**config.mk**
```make
export PLATFORM = ihp-sg13g2
export DESIGN_NAME = fault_pattern_gen
export DESIGN_NICKNAME = d
export VERILOG_FILES = /design/src/rtl/fault_pkg.sv /design/src/rtl/fault_inject.sv /design/src/rtl/fault_pattern_gen.sv
export SDC_FILE = /design/constraint.sdc
export NUM_CORES = 1
export LEC_CHECK = 0
export BUFFER_PORTS_ARGS = -buffer_cell sg13g2_buf_2
export CAP_MARGIN = 0
export CORE_MARGIN = 22
export CORE_UTILIZATION = 40
export CTS_CLUSTER_SIZE = 7
export DETAILED_ROUTE_END_ITERATION = 8
export HOLD_SLACK_MARGIN = 0.08
export SLEW_MARGIN = 10
export SYNTH_ARGS = -nofsm -noshare
export SYNTH_HDL_FRONTEND = slang
export SYNTH_SLANG_ARGS = --single-unit
```
**constraint.sdc**
```tcl
create_clock -name clk -period 0.85 [get_ports clk]
set_input_delay 0.17 -clock clk [delete_from_list [all_inputs] [get_ports clk]]
set_output_delay 0.17 -clock clk [all_outputs]
set_load 0.005 [all_outputs]
```
**src/rtl/fault_pkg.sv**
```systemverilog
// rtl/fault_pkg.sv - shared types and constants for the stuck-at fault pattern generator
package fault_pkg;

  localparam int VEC_W = 4;

  typedef enum logic [2:0] {
    IDLE,
    APPLY,
    SETTLE,
    COMPARE,
    DONE
  } state_t;

  typedef enum logic [1:0] {
    LOC_A = 2'd0,
    LOC_B = 2'd1,
    LOC_C = 2'd2,
    LOC_D = 2'd3
  } loc_t;

  localparam logic SA0 = 1'b0;
  localparam logic SA1 = 1'b1;

  // Site A is the MSB of the vector, so the bit index runs opposite to the location code.
  function automatic logic [1:0] loc_bit(input logic [1:0] loc);
    return 2'd3 - loc;
  endfunction

endpackage

```
**src/rtl/fault_inject.sv**
```systemverilog
// rtl/fault_inject.sv - forces the selected vector bit to the stuck-at value
module fault_inject
  import fault_pkg::*;
(
  input  logic [VEC_W-1:0] vec_good,
  input  logic [1:0]       fault_loc,
  input  logic             fault_type,
  output logic [VEC_W-1:0] vec_fault
);

  always_comb begin
    vec_fault = vec_good;
    vec_fault[loc_bit(fault_loc)] = (fault_type == SA1) ? 1'b1 : 1'b0;
  end

endmodule

```
**src/rtl/fault_pattern_gen.sv**
```systemverilog
// rtl/fault_pattern_gen.sv - exhaustive 4-input stuck-at fault test sequencer
// FAULT_ALL_VEC_EN: sweep all 16 vectors and count detections; otherwise stop on first detection.
module fault_pattern_gen
  import fault_pkg::*;
#(
  parameter int SETTLE_CYC = 2
) (
  input  logic             clk,
  input  logic             rst,
  input  logic             start,
  input  logic [1:0]       fault_loc,
  input  logic             fault_type,
  output logic [VEC_W-1:0] vec_good,
  output logic [VEC_W-1:0] vec_fault,
  input  logic             z_good,
  input  logic             z_fault,
  output logic             busy,
  output logic             done,
  output logic             detected,
  output logic [VEC_W-1:0] first_vec
`ifdef FAULT_ALL_VEC_EN
  ,
  output logic [4:0]       det_count
`endif
);

  state_t           state, state_nxt;
  logic [VEC_W-1:0] cnt, cnt_nxt;
  logic [3:0]       settle_cnt, settle_cnt_nxt;
  loc_t             loc_q, loc_nxt;
  logic             type_q, type_nxt;
  logic             detected_nxt;
  logic [VEC_W-1:0] first_vec_nxt;
  logic [VEC_W-1:0] inj_vec;
  logic             driving;
  logic             mismatch;
  logic             finish;
`ifdef FAULT_ALL_VEC_EN
  logic [4:0]       det_count_nxt;
`endif

  fault_inject u_inject (
    .vec_good  (cnt),
    .fault_loc (loc_q),
    .fault_type(type_q),
    .vec_fault (inj_vec)
  );

  // Vectors are held from APPLY through COMPARE and are zero everywhere else.
  assign driving   = (state == APPLY) || (state == SETTLE) || (state == COMPARE);
  assign vec_good  = driving ? cnt : '0;
  assign vec_fault = driving ? inj_vec : '0;
  assign mismatch  = z_good ^ z_fault;

  always_ff @(posedge clk or posedge rst) begin
    if (rst) begin
      state      <= IDLE;
      cnt        <= '0;
      settle_cnt <= '0;
      loc_q      <= LOC_A;
      type_q     <= SA0;
      detected   <= 1'b0;
      first_vec  <= '0;
`ifdef FAULT_ALL_VEC_EN
      det_count  <= '0;
`endif
    end else begin
      state      <= state_nxt;
      cnt        <= cnt_nxt;
      settle_cnt <= settle_cnt_nxt;
      loc_q      <= loc_nxt;
      type_q     <= type_nxt;
      detected   <= detected_nxt;
      first_vec  <= first_vec_nxt;
`ifdef FAULT_ALL_VEC_EN
      det_count  <= det_count_nxt;
`endif
    end
  end

  always_comb begin
    state_nxt      = state;
    cnt_nxt        = cnt;
    settle_cnt_nxt = settle_cnt;
    loc_nxt        = loc_q;
    type_nxt       = type_q;
    detected_nxt   = detected;
    first_vec_nxt  = first_vec;
`ifdef FAULT_ALL_VEC_EN
    det_count_nxt  = det_count;
    finish         = (cnt == 4'd15);
`else
    finish         = (cnt == 4'd15) || mismatch;
`endif
    busy           = (state != IDLE);
    done           = (state == DONE);

    case (state)
      IDLE: begin
        if (start) begin
          loc_nxt       = loc_t'(fault_loc);
          type_nxt      = fault_type;
          cnt_nxt       = '0;
          detected_nxt  = 1'b0;
          first_vec_nxt = '0;
`ifdef FAULT_ALL_VEC_EN
          det_count_nxt = '0;
`endif
          state_nxt     = APPLY;
        end
      end
      APPLY: begin
        settle_cnt_nxt = '0;
        state_nxt      = SETTLE;
      end
      SETTLE: begin
        if (settle_cnt == 4'(SETTLE_CYC - 1)) begin
          state_nxt = COMPARE;
        end else begin
          settle_cnt_nxt = settle_cnt + 4'd1;
        end
      end
      COMPARE: begin
        if (mismatch && !detected) begin
          detected_nxt  = 1'b1;
          first_vec_nxt = cnt;
        end
`ifdef FAULT_ALL_VEC_EN
        if (mismatch) begin
          det_count_nxt = det_count + 5'd1;
        end
`endif
        if (finish) begin
          state_nxt = DONE;
        end else begin
          cnt_nxt   = cnt + 4'd1;
          state_nxt = APPLY;
        end
      end
      DONE: begin
        state_nxt = IDLE;
      end
      default: begin
        state_nxt = IDLE;
      end
    endcase
  end

endmodule

```
After elaboration in Yosys (flattened, before gate mapping) --
Index checks and enable logic that the tools add are counted.
Operators by class: $add $sub $neg 3, magnitude comparators 2, equal/unequal tests 11, mux-type cells 20, bitwise gates (word level) 1, reduce and logical (&&, ||, !) cells 15
Operator list (count):
- $mux W4 | 6
- $pmux W4 S2 | 3
- $pmux W3 S4 | 1
- $mux W3 | 3
- $add A4 B1 Y4 const B | 2
- $eq A3 B2 Y1 const B | 2
- $ne A2 B2 Y1 const B | 3
- $reduce_and A2 Y1 | 3
- $reduce_and A3 Y1 | 2
- $bwmux W4 | 1
- $eq A4 B1 Y1 const B | 1
- $eq A4 B4 Y1 const B | 1
- $mux W1 | 4
- $ne A2 B1 Y1 const B | 2
- $reduce_bool A2 Y1 | 2
- $eq A3 B1 Y1 const B | 1
- $eq A3 B3 Y1 const B | 1
- $logic_not A3 Y1 | 1
- $logic_or A1 B1 Y1 | 3
- $lt A2 B3 Y1 const B | 1
- $reduce_bool A3 Y1 | 1
- $demux W1 S2 | 1
- $ge A2 B1 Y1 const B | 1
- $logic_and A1 B1 Y1 | 2
- other kinds (4) | 4
Word-level totals: register bits 19, bits of input ports 8, output and inout bits 15, logic and storage cells 59

Longest topological paths before layout --
Gate-level depths: netlist (run 1).
depth after elaboration 7, gate-level depth with buffers 6, mapped depth without buffers 4

Modules after synthesis --
Synthesis (run 1) repeated with hierarchy kept, for this count alone.
Second synthesis, totals: cells, all modules 121, area total of the unflattened synthesis 1937.7 µm²
Modules (own cells, without submodules):
- fault_pattern_gen | times used 1, cells an instance 113, area an instance 1832.5 µm², seq. area each 930.8 µm²
- fault_inject | times used 1, cells an instance 8, area an instance 105.2 µm², seq. area each 0.0 µm²

Worst setup path after synthesis (run 1) --
No wires, ideal clock.
kind reg2reg, from reg state[1], to reg first_vec[0], library setup time 0.127 ns, arrival 0.774 ns, required time 0.723 ns, slack -0.051 ns, stages on the path, launching flop included 7, buffers on the path 2, clock period less this slack 0.901 ns, cells stage by stage dfrbpq_1 buf_16 nand3b_1 buf_4 nor3_2 nand2_1 o21ai_1
On the way: word-level cells in the longest chain between the ends 3, elaborated cells between the ends (all ways) 7, those cells by class eq/ne (3); mux (1); reduce/logical (3)
Ends and longest elaborated chain:
- from (decl) | RTL line fault_pattern_gen.sv:27 | state_t state, state_nxt;
- from (signal assigned) | RTL line fault_pattern_gen.sv:68 | state <= state_nxt;
- $eq A3 B2 Y1 or $logic_not A3 Y1 (tied branches) | RTL line fault_pattern_gen.sv:98 | case (state)
- $ne A2 B1 Y1 (no source line), or another cell as far along
- $reduce_and A3 Y1 (no source line)
- to (signal assigned) | RTL line fault_pattern_gen.sv:74 | first_vec <= first_vec_nxt;
- to (decl) | RTL line fault_pattern_gen.sv:20 | output logic [VEC_W-1:0] first_vec
Several ways; a longest one is shown, not always the timed one. A chain may end at the register's enable or synchronous reset.

Worst setup path in the final report (run 1) --
from reg loc_q[0], to out vec_fault[1]
On the way: word-level cells in the longest chain between the ends 7, elaborated cells between the ends (all ways) 8, those cells by class add/sub (1); order compare (2); mux (4); reduce/logical (1)
Ends and longest elaborated chain:
- from (decl) | RTL line fault_pattern_gen.sv:30 | loc_t loc_q, loc_nxt;
- from (signal assigned) | RTL line fault_pattern_gen.sv:71 | loc_q <= loc_nxt;
- $sub A2 B2 Y2 * | RTL line fault_pkg.sv:26 | return 2'd3 - loc;
- $lt A2 B3 Y1 (implied by the code) or $ge A2 B1 Y1 (tied branches) | RTL line fault_inject.sv:13 | vec_fault[loc_bit(fault_loc)] = (fault_type == SA1) ? 1'b1 : 1'b0;
- $logic_and A1 B1 Y1 (implied by the code) | RTL line fault_inject.sv:13
- $mux W1 | RTL line fault_inject.sv:13
- $demux W1 S2 * | RTL line fault_inject.sv:13
- $bwmux W4 * | RTL line fault_inject.sv:13
- $mux W4 * | RTL line fault_pattern_gen.sv:52 | assign vec_fault = driving ? inj_vec : '0;
- to (decl) | RTL line fault_pattern_gen.sv:14 | output logic [VEC_W-1:0] vec_fault,
Mark *: on every way between the ends. The rest lies on a longest branch, timed or not.

==> results.ini, run 1 <==
[global_routing]
grt_pass1_wl_um = 6310
grt_max_degree = 9
grt_pass1_vias = 1030
antenna_found_initial = 0
grt_util_all_layers = 0.0462
overflow = 0

[floorplan]
start_util = 0.415
dieArea_um2 = 13100
io_pins = 23
fp.dieW_um = 114
rows = 18
die_y_um = 114
taps = 0
core_area_um2 = 4770

[worst_setup_path]
critPathRequiredTime_ns = 0.68
endpoint_kind = output pin
critPathLaunchType = flop
arrival_ns = 0.77
critical_path.max_fanout = 5
critPathKind = reg2out
r2r_setup_slack_ns = -0.07
reg2reg_depth = 7

[cts]
clock_path_buffers = 2
cts_tree = done
clk_latency_ns = 0.19
path_clk_slew_ns = 0.04
htree_levels = 2
cts-root-buf = buf_4
cts_sinks = 19
cts_hold_buf = 0
numCtsBuffers = 5

[run_status]
violations = setup timing
status = complete, but fails checks

[power]
cellPowerDensity_nw_per_um2 = 1510
peakVddDrop_mv = 19.1
seq_power_share = 0.463
p_total_mw = 4.02
power.switching_mw = 1.18
p_comb_frac = 0.424
p_sw_frac = 0.293
p_leak_nw = 148
internal-power_mw = 2.84
clockPowerShare = 0.113

[detailed_routing]
via_per_inst = 5.73
drtAntennaViolNets = 0
vias = 1042
drtPass1Iterations = 4
drt-wirelength-per-cell_um = 22.7
routed_wl_um = 4130
drc = 0
drtIter0Drc = 62

[sta]
rsz0062_at_grt = true
whs_ns = 0.177
skew_ns = 0.00595
max_freq_mhz = 1060
fin_crit_ns = 0.943
final.period_utilization = 1.11
setup_violations = 21
layout_setup_ws_ns = -0.0931
final-hold-violation-count = 0
drv_slew = 0
slew_headroom = 0.912
drv_fanout = 0
worst_pin_slew_ns = 0.221

[placement]
dp.final_hpwl_um = 2900
placed_area_um2 = 2300
gp_congestion = 0.511
post-place-ws_ns = -0.00942
port_buffers = 22
dp.cells = 163

[logic_synthesis]
synth_top_area_share = 0.471
syn-instance-count = 123
syn_area_um2 = 1980
ys_seq_elements = 19
synth.most_common_cell = dfrbpq_1
yosysUniqueCellTypes = 27
synth_top_area_cell = dfrbpq_1
avgSynthCellArea_um2 = 16.1
yosys-top-cells-count = dfrbpq_1, nand2_1, o21ai_1, and2_1, nor2_1
yosysWarnings = 1
syn_nets = 131
ys_seq_area_frac = 0.471
synth_flop_cell = dfrbpq_1
synth_area_leaders = dfrbpq_1, o21ai_1, mux2_1

[run]
maxCapViolations = 0

[worst_hold_path]
hold_path.class = in2reg
holdPathStages = 2

[layout]
antennaDiodeCount = 0
layoutNonFillerInstCount = 182
final_nets = 189
final_area_um2 = 2660
drive_gt1_frac = 0.379
area_delta_synth_final_pct = 34.4

-- layer usage --
metal | wire (um) | vias up | GRT usage
Metal5 | 0 | - | 0
Metal4 | 64 | 0 | 0
Metal3 | 1890 | 12 | 0.0744
Metal2 | 2170 | 471 | 0.116
Metal1 | - | 559 | -
-- sequential cells by signal (all words and copies together) (netlist names) --
| register | flops |
|---|---|
| type_q | 1 |
| detected | 1 |
| state | 3 |
| settle_cnt | 4 |
| loc_q | 2 |
| first_vec | 4 |
| cnt | 4 |
-- power by group through the flow --
stage               sequential, mW  clock [mW]  combinational, mW
floorplan                     1.85           0              0.927
global placement              1.84           0               1.30
detailed placement            1.85           0               1.32
CTS                           1.85       0.466               1.51
global route                  1.89       0.512               1.86
finish                        1.86       0.452               1.70
-- final cells by class --
cell class	instances	area, um^2
Clock buffer	7	87.1
Clock inverter	1	5.44
Fill cell	275	2110
Inverter	5	27.2
Multi-Input combinational cell	94	1010
Sequential cell	19	945
Timing Repair Buffer	56	586
-- placed cells by master, fill, tap and decap left out --
cell type	Yosys	final
nor2_1	8	7
nor4_2	0	2
nand2b_1	2	2
and2_1	11	10
o21ai_1	15	15
or3_1	1	1
or2_1	1	1
nand2_1	15	8
xnor2_1	2	2
buf_4	2	9
inv_1	5	6
nand3_1	3	3
a221oi_1	1	1
a21oi_2	0	1
and2_2	0	1
nor2b_1	4	3
a21o_1	1	1
buf_1	2	19
buf_8	0	6
a22oi_1	3	3
nor3_2	1	3
nor2b_2	0	1
nand4_1	3	3
a21oi_1	6	5
nor2_2	1	2
nand2_2	0	7
nor3_1	5	3
xor2_1	1	1
nand3b_1	1	1
dfrbpq_2	0	8
dfrbpq_1	19	11
mux2_1	7	7
buf_2	0	29
-- stage by stage --
stage          setup TNS, ns  utilization
6_report               -1.14        0.557
4_1_cts               -0.908        0.533
3_5_place_dp         -0.0129        0.483
3_3_place_gp               0        0.483
5_1_grt                -2.50        0.557
2_1_floorplan         -0.113            -
-- final timing paths --
path	end	startpoint
max	vec_fault[1]	loc_q[0]
min	loc_q[1]	fault_loc[1]
max reg2reg	first_vec[1]	state[1]
min reg2reg	first_vec[2]	first_vec[2]
max in group asynchronous	loc_q[1]	rst
min in group asynchronous	cnt[3]	rst
-- kinds of logic after synthesis --
logic type | after synthesis | share of synthesized area
AND/OR/NAND/NOR | 58 | 0.258
AO/OA/AOI/OAI | 26 | 0.127
flip-flops | 19 | 0.471
buffers and inverters | 10 | 0.0587
multiplexers | 7 | 0.0642
XOR/XNOR | 3 | 0.0220
-- worst max-delay path, stage by stage (launching register included) --
cell      delay (ns)
dfrbpq_2        0.20
nand2b_1        0.08
mux2_1          0.16
and2_1          0.08
buf_2           0.07
-- what timing repair did --
item                       in CTS  in global routing
setup buffers                   6                  5
pin swaps                       9                  6
resized for setup              22                 18
setup endpoints to repair      15                 27
No activity file was read; power rests on OpenSTA's default activity.
==> run 2, diff against run 1 <==
- clock period: 0.85 -> 1.1 ns (I/O delays scaled with it)
==> results.ini, run 2 (synthesis results as in run 1) <==
[run_status]
status = finished clean

[floorplan]
dieArea_um2 = 13100
rows = 18
fp.dieW_um = 114
core_area_um2 = 4770
start_util = 0.415
die_y_um = 114
io_pins = 23
taps = 0

[power]
p_total_mw = 2.70
peakVddDrop_mv = 4.73
p_leak_nw = 163
cellPowerDensity_nw_per_um2 = 1190

[global_routing]
antenna_found_initial = 0
overflow = 0
grt_max_degree = 9
grt_util_all_layers = 0.0415
grt_pass1_wl_um = 5780
grt_pass1_vias = 965

[placement]
port_buffers = 22
gp_congestion = 0.518
dp.final_hpwl_um = 2760

[worst_setup_path]
crit_start = state[0]
endpoint_kind = output pin
critPathLaunchType = flop
r2r-start = state[2]
worstPathCellList = nor2_2 > buf_2 > nand2_1 > buf_2
critPathKind = reg2out
arrival_ns = 0.80
critical_path.max_fanout = 8
slowest_stage = dfrbpq_2
critPathMaxStageDelay_ns = 0.22
crit_path_frequent_cell = buf_2
critPathRequiredTime_ns = 0.88

[sta]
skew_ns = 0.00180
worst_pin_slew_ns = 0.242
fin_crit_ns = 1.02
drv_slew = 0
drv_fanout = 0
setup_violations = 0
final.period_utilization = 0.929
final-hold-violation-count = 0
slew_headroom = 0.903
max_freq_mhz = 978

[worst_hold_path]
hold_path.class = in2reg
min-delay-start = fault_loc[1]

[layout]
antennaDiodeCount = 0
drive_gt1_frac = 0.245
area_delta_synth_final_pct = 14.3
largestRegisters = cnt x4, first_vec x4, settle_cnt x4
final_common_cell = buf_2
fill_cells = 306
final_nets = 164
final_cell_mix = buf_2, dfrbpq_1, o21ai_1, nand2_1, and2_1
utilization = 0.474

[detailed_routing]
drc = 0
vias = 942
via_per_inst = 6.08
drtIter0Drc = 34
routed_wl_um = 3610
wl_metal2_um = 1760
wl_metal3_um = 1790
drtPass1Iterations = 4
drtAntennaViolNets = 0
drt-wirelength-per-cell_um = 23.3
wl_metal4_um = 55

[cts]
cts-root-buf = buf_4
cts_sinks = 19
clk_latency_ns = 0.19
numCtsBuffers = 5
cts_tree = done
cts_hold_buf = 0
path_clk_slew_ns = 0.04
clock_path_buffers = 2
htree_levels = 2

[run]
maxCapViolations = 0

-- run 2: cell types whose count changed in the layout (fill, tap and decap cells not counted), moves of 2 or more --
| cell | before | now |
|---|---|---|
| nor4_2 | 2 | 0 |
| buf_2 | 29 | 25 |
| nor4_1 | 0 | 2 |
| nand2_1 | 8 | 15 |
| nand2_2 | 7 | 0 |
| buf_8 | 6 | 0 |
| dfrbpq_2 | 8 | 3 |
| dfrbpq_1 | 11 | 16 |
| buf_1 | 19 | 6 |
| buf_4 | 9 | 5 |
-- run 2: per-layer routing --
| layer | up-vias | GRT usage | part of all wire |
|---|---|---|---|
| Metal5 | - | 0 | 0 |
| Metal4 | 0 | 0 | 0.015 |
| Metal3 | 12 | 0.0727 | 0.50 |
| Metal2 | 424 | 0.0959 | 0.49 |
| Metal1 | 506 | - | - |
-- run 2: timing repair --
item / 4_1_cts / 5_1_grt
setup buffers: 0 / 0
setup endpoints to repair: 7 / 3
gates resized for setup: 2 / 5
-- run 2: power breakdown --
group	internal [mW]	switching, mW	total [mW]
Sequential	1.28	0.195	1.48
Combinational	0.455	0.440	0.895
Clock	0.170	0.154	0.324
Total	1.91	0.789	2.70
-- run 2: through the flow --
step / setup slack, ns / instance area [um^2] / setup TNS [ns] / hold WS (ns) / std cells
2_1_floorplan: 0.199 / 1980 / 0 / 0.280 / 123
3_3_place_gp: 0.153 / 2160 / 0 / 0.285 / 149
3_5_place_dp: 0.138 / 2160 / 0 / 0.287 / 149
4_1_cts: 0.0297 / 2240 / 0 / 0.221 / 155
5_1_grt: -0.00202 / 2260 / -0.00202 / 0.212 / 155
6_report: 0.0780 / 2260 / 0 / 0.227 / 155
-- run 2: area by class of cell --
cell class                      instances  area [um^2]  area share
Sequential cell                        19          936       0.414
Clock buffer                            5         72.6      0.0321
Timing Repair Buffer                   31          270       0.120
Multi-Input combinational cell         94          949       0.420
Inverter                                5         27.2      0.0120
Clock inverter                          1         5.44     0.00241
-- run 2: critical path: cells and delay by family (launching register included) --
kind                   cells  cell delay, ns
buffers and inverters      2            0.22
flip-flops                 1            0.22
AND/OR/NAND/NOR            2            0.18
-- run 2: final timing paths --
path	endpoint	slack (ns)	cells past startpoint
max in group asynchronous	first_vec[2]	0.49	3
max reg2reg	cnt[1]	0.11	5
min	loc_q[1]	0.23	2
min in group asynchronous	state[0]	0.39	2
min reg2reg	first_vec[2]	0.30	2
max	busy	0.08	4
==> run 3, diff against run 2 <==
- CORE_MARGIN: 22 -> unset
- CTS_CLUSTER_SIZE: 7 -> 6
==> results.ini, run 3 (synthesis results as in run 1) <==
[cts]
path_clk_slew_ns = 0.04
clk_latency_ns = 0.19
clock_path_buffers = 2
numCtsBuffers = 5
cts_hold_buf = 0
cts_sinks = 19
cts-root-buf = buf_4
htree_levels = 2
cts_tree = done

[sta]
rsz0062_at_grt = false
worst_pin_slew_ns = 0.252
skew_ns = 0.00690
layout_setup_ws_ns = 0.0629
fin_setup_tns_ns = 0
slew_headroom = 0.900
drv_slew = 0
drv_fanout = 0
max_freq_mhz = 964
final.period_utilization = 0.943
setup_violations = 0
final-hold-violation-count = 0
fin_crit_ns = 1.04

[worst_setup_path]
critPathKind = reg2out
critPathMaxStageDelay_ns = 0.22
worstPathCellList = nand2b_1 > mux2_1 > and2_1 > buf_2
endpoint_kind = output pin
critPathRequiredTime_ns = 0.88
slowest_stage = dfrbpq_1
arrival_ns = 0.82
r2r_setup_slack_ns = 0.14
critPathLaunchType = flop
critical_path.max_fanout = 5

[layout]
final_area_um2 = 2270
layoutNonFillerInstCount = 158
drive_gt1_frac = 0.209
final_cell_mix = buf_2, dfrbpq_1, o21ai_1, nand2_1, buf_1
largestRegisters = cnt x4, first_vec x4, settle_cnt x4
final_common_cell = buf_2
antennaDiodeCount = 0
area_delta_synth_final_pct = 14.7
final_nets = 167
fill_cells = 293

[global_routing]
grt_util_all_layers = 0.0492
grt_pass1_wl_um = 5870
overflow = 0
grt_pass1_vias = 1001
antenna_found_initial = 0
grt_max_degree = 9

[power]
peakVddDrop_mv = 6.37
cellPowerDensity_nw_per_um2 = 1200
p_leak_nw = 163

[placement]
port_buffers = 22
dp.final_hpwl_um = 2720
dp.cells = 150
post-place-ws_ns = 0.134
placed_area_um2 = 2160
gp_congestion = 0.495

[detailed_routing]
drtIter0Drc = 28
routed_wl_um = 3580
wl_metal4_um = 60
wl_metal3_um = 1680
wl_metal2_um = 1850
via_per_inst = 6.01
drt-wirelength-per-cell_um = 22.7
drtPass1Iterations = 4
drc = 0
vias = 950
drtAntennaViolNets = 0

[run_status]
status = finished clean

[floorplan]
taps = 0
io_pins = 23
core_area_um2 = 4740
fp.dieW_um = 105
start_util = 0.418
die_y_um = 105
rows = 18
dieArea_um2 = 11100

[worst_hold_path]
hold_path.class = in2reg

[run]
maxCapViolations = 0

[run 3: changes by cell type in the layout (fill, tap and decap cells not counted)]
cell,delta
buf_1,+6
buf_2,-3
dfrbpq_1,+1
nor3_2,-1
dfrbpq_2,-1
nor3_1,+1
[run 3: worst paths after layout]
path	cells past startpoint	end	start
max	4	vec_fault[1]	loc_q[0]
max reg2reg	4	loc_q[1]	state[0]
min	2	type_q	fault_type
min in group asynchronous	2	cnt[1]	rst
min reg2reg	2	first_vec[3]	first_vec[3]
max in group asynchronous	3	first_vec[0]	rst
[run 3: report_power, final]
part	internal, mW	total (mW)	switching [mW]
combinational	0.464	0.923	0.459
sequential	1.29	1.48	0.192
clock	0.170	0.327	0.158
total	1.92	2.73	0.809
[run 3: critical path: cells and delay by family, from the launching register on]
kind	cells	cell delay (ns)
AND/OR/NAND/NOR	2	0.18
multiplexers	1	0.16
buffers and inverters	1	0.08
flip-flops	1	0.22
[run 3: layout make-up]
cell class                 count  area (um^2)  share of cell area
multi-input combinational     94          942               0.415
sequential                    19          934               0.412
timing repair buffer          34          287               0.126
clock buffer                   5         72.6              0.0320
inverter                       5         27.2              0.0120
clock inverter                 1         5.44             0.00240
[run 3: what timing repair did]
| item | CTS | global route |
|---|---|---|
| hold endpoints to repair | 0 | 0 |
| resized for setup | 1 | 3 |
| endpoints found under the setup margin | 6 | 12 |
| setup buffers | 0 | 2 |
| pin swaps | 0 | 1 |
[run 3: metal layers]
layer	GRT usage	share of wire	up-vias
Metal5	0	0	-
Metal4	0	0.017	0
Metal3	0.0845	0.47	13
Metal2	0.116	0.51	423
Metal1	-	-	514
[run 3: stage by stage]
stage	total power, mW	hold slack (ns)	utilization
floorplan	2.14	0.280	-
global placement	2.34	0.286	0.456
detailed placement	2.37	0.288	0.456
CTS	2.71	0.219	0.474
global route	2.91	0.223	0.479
finish	2.73	0.229	0.479
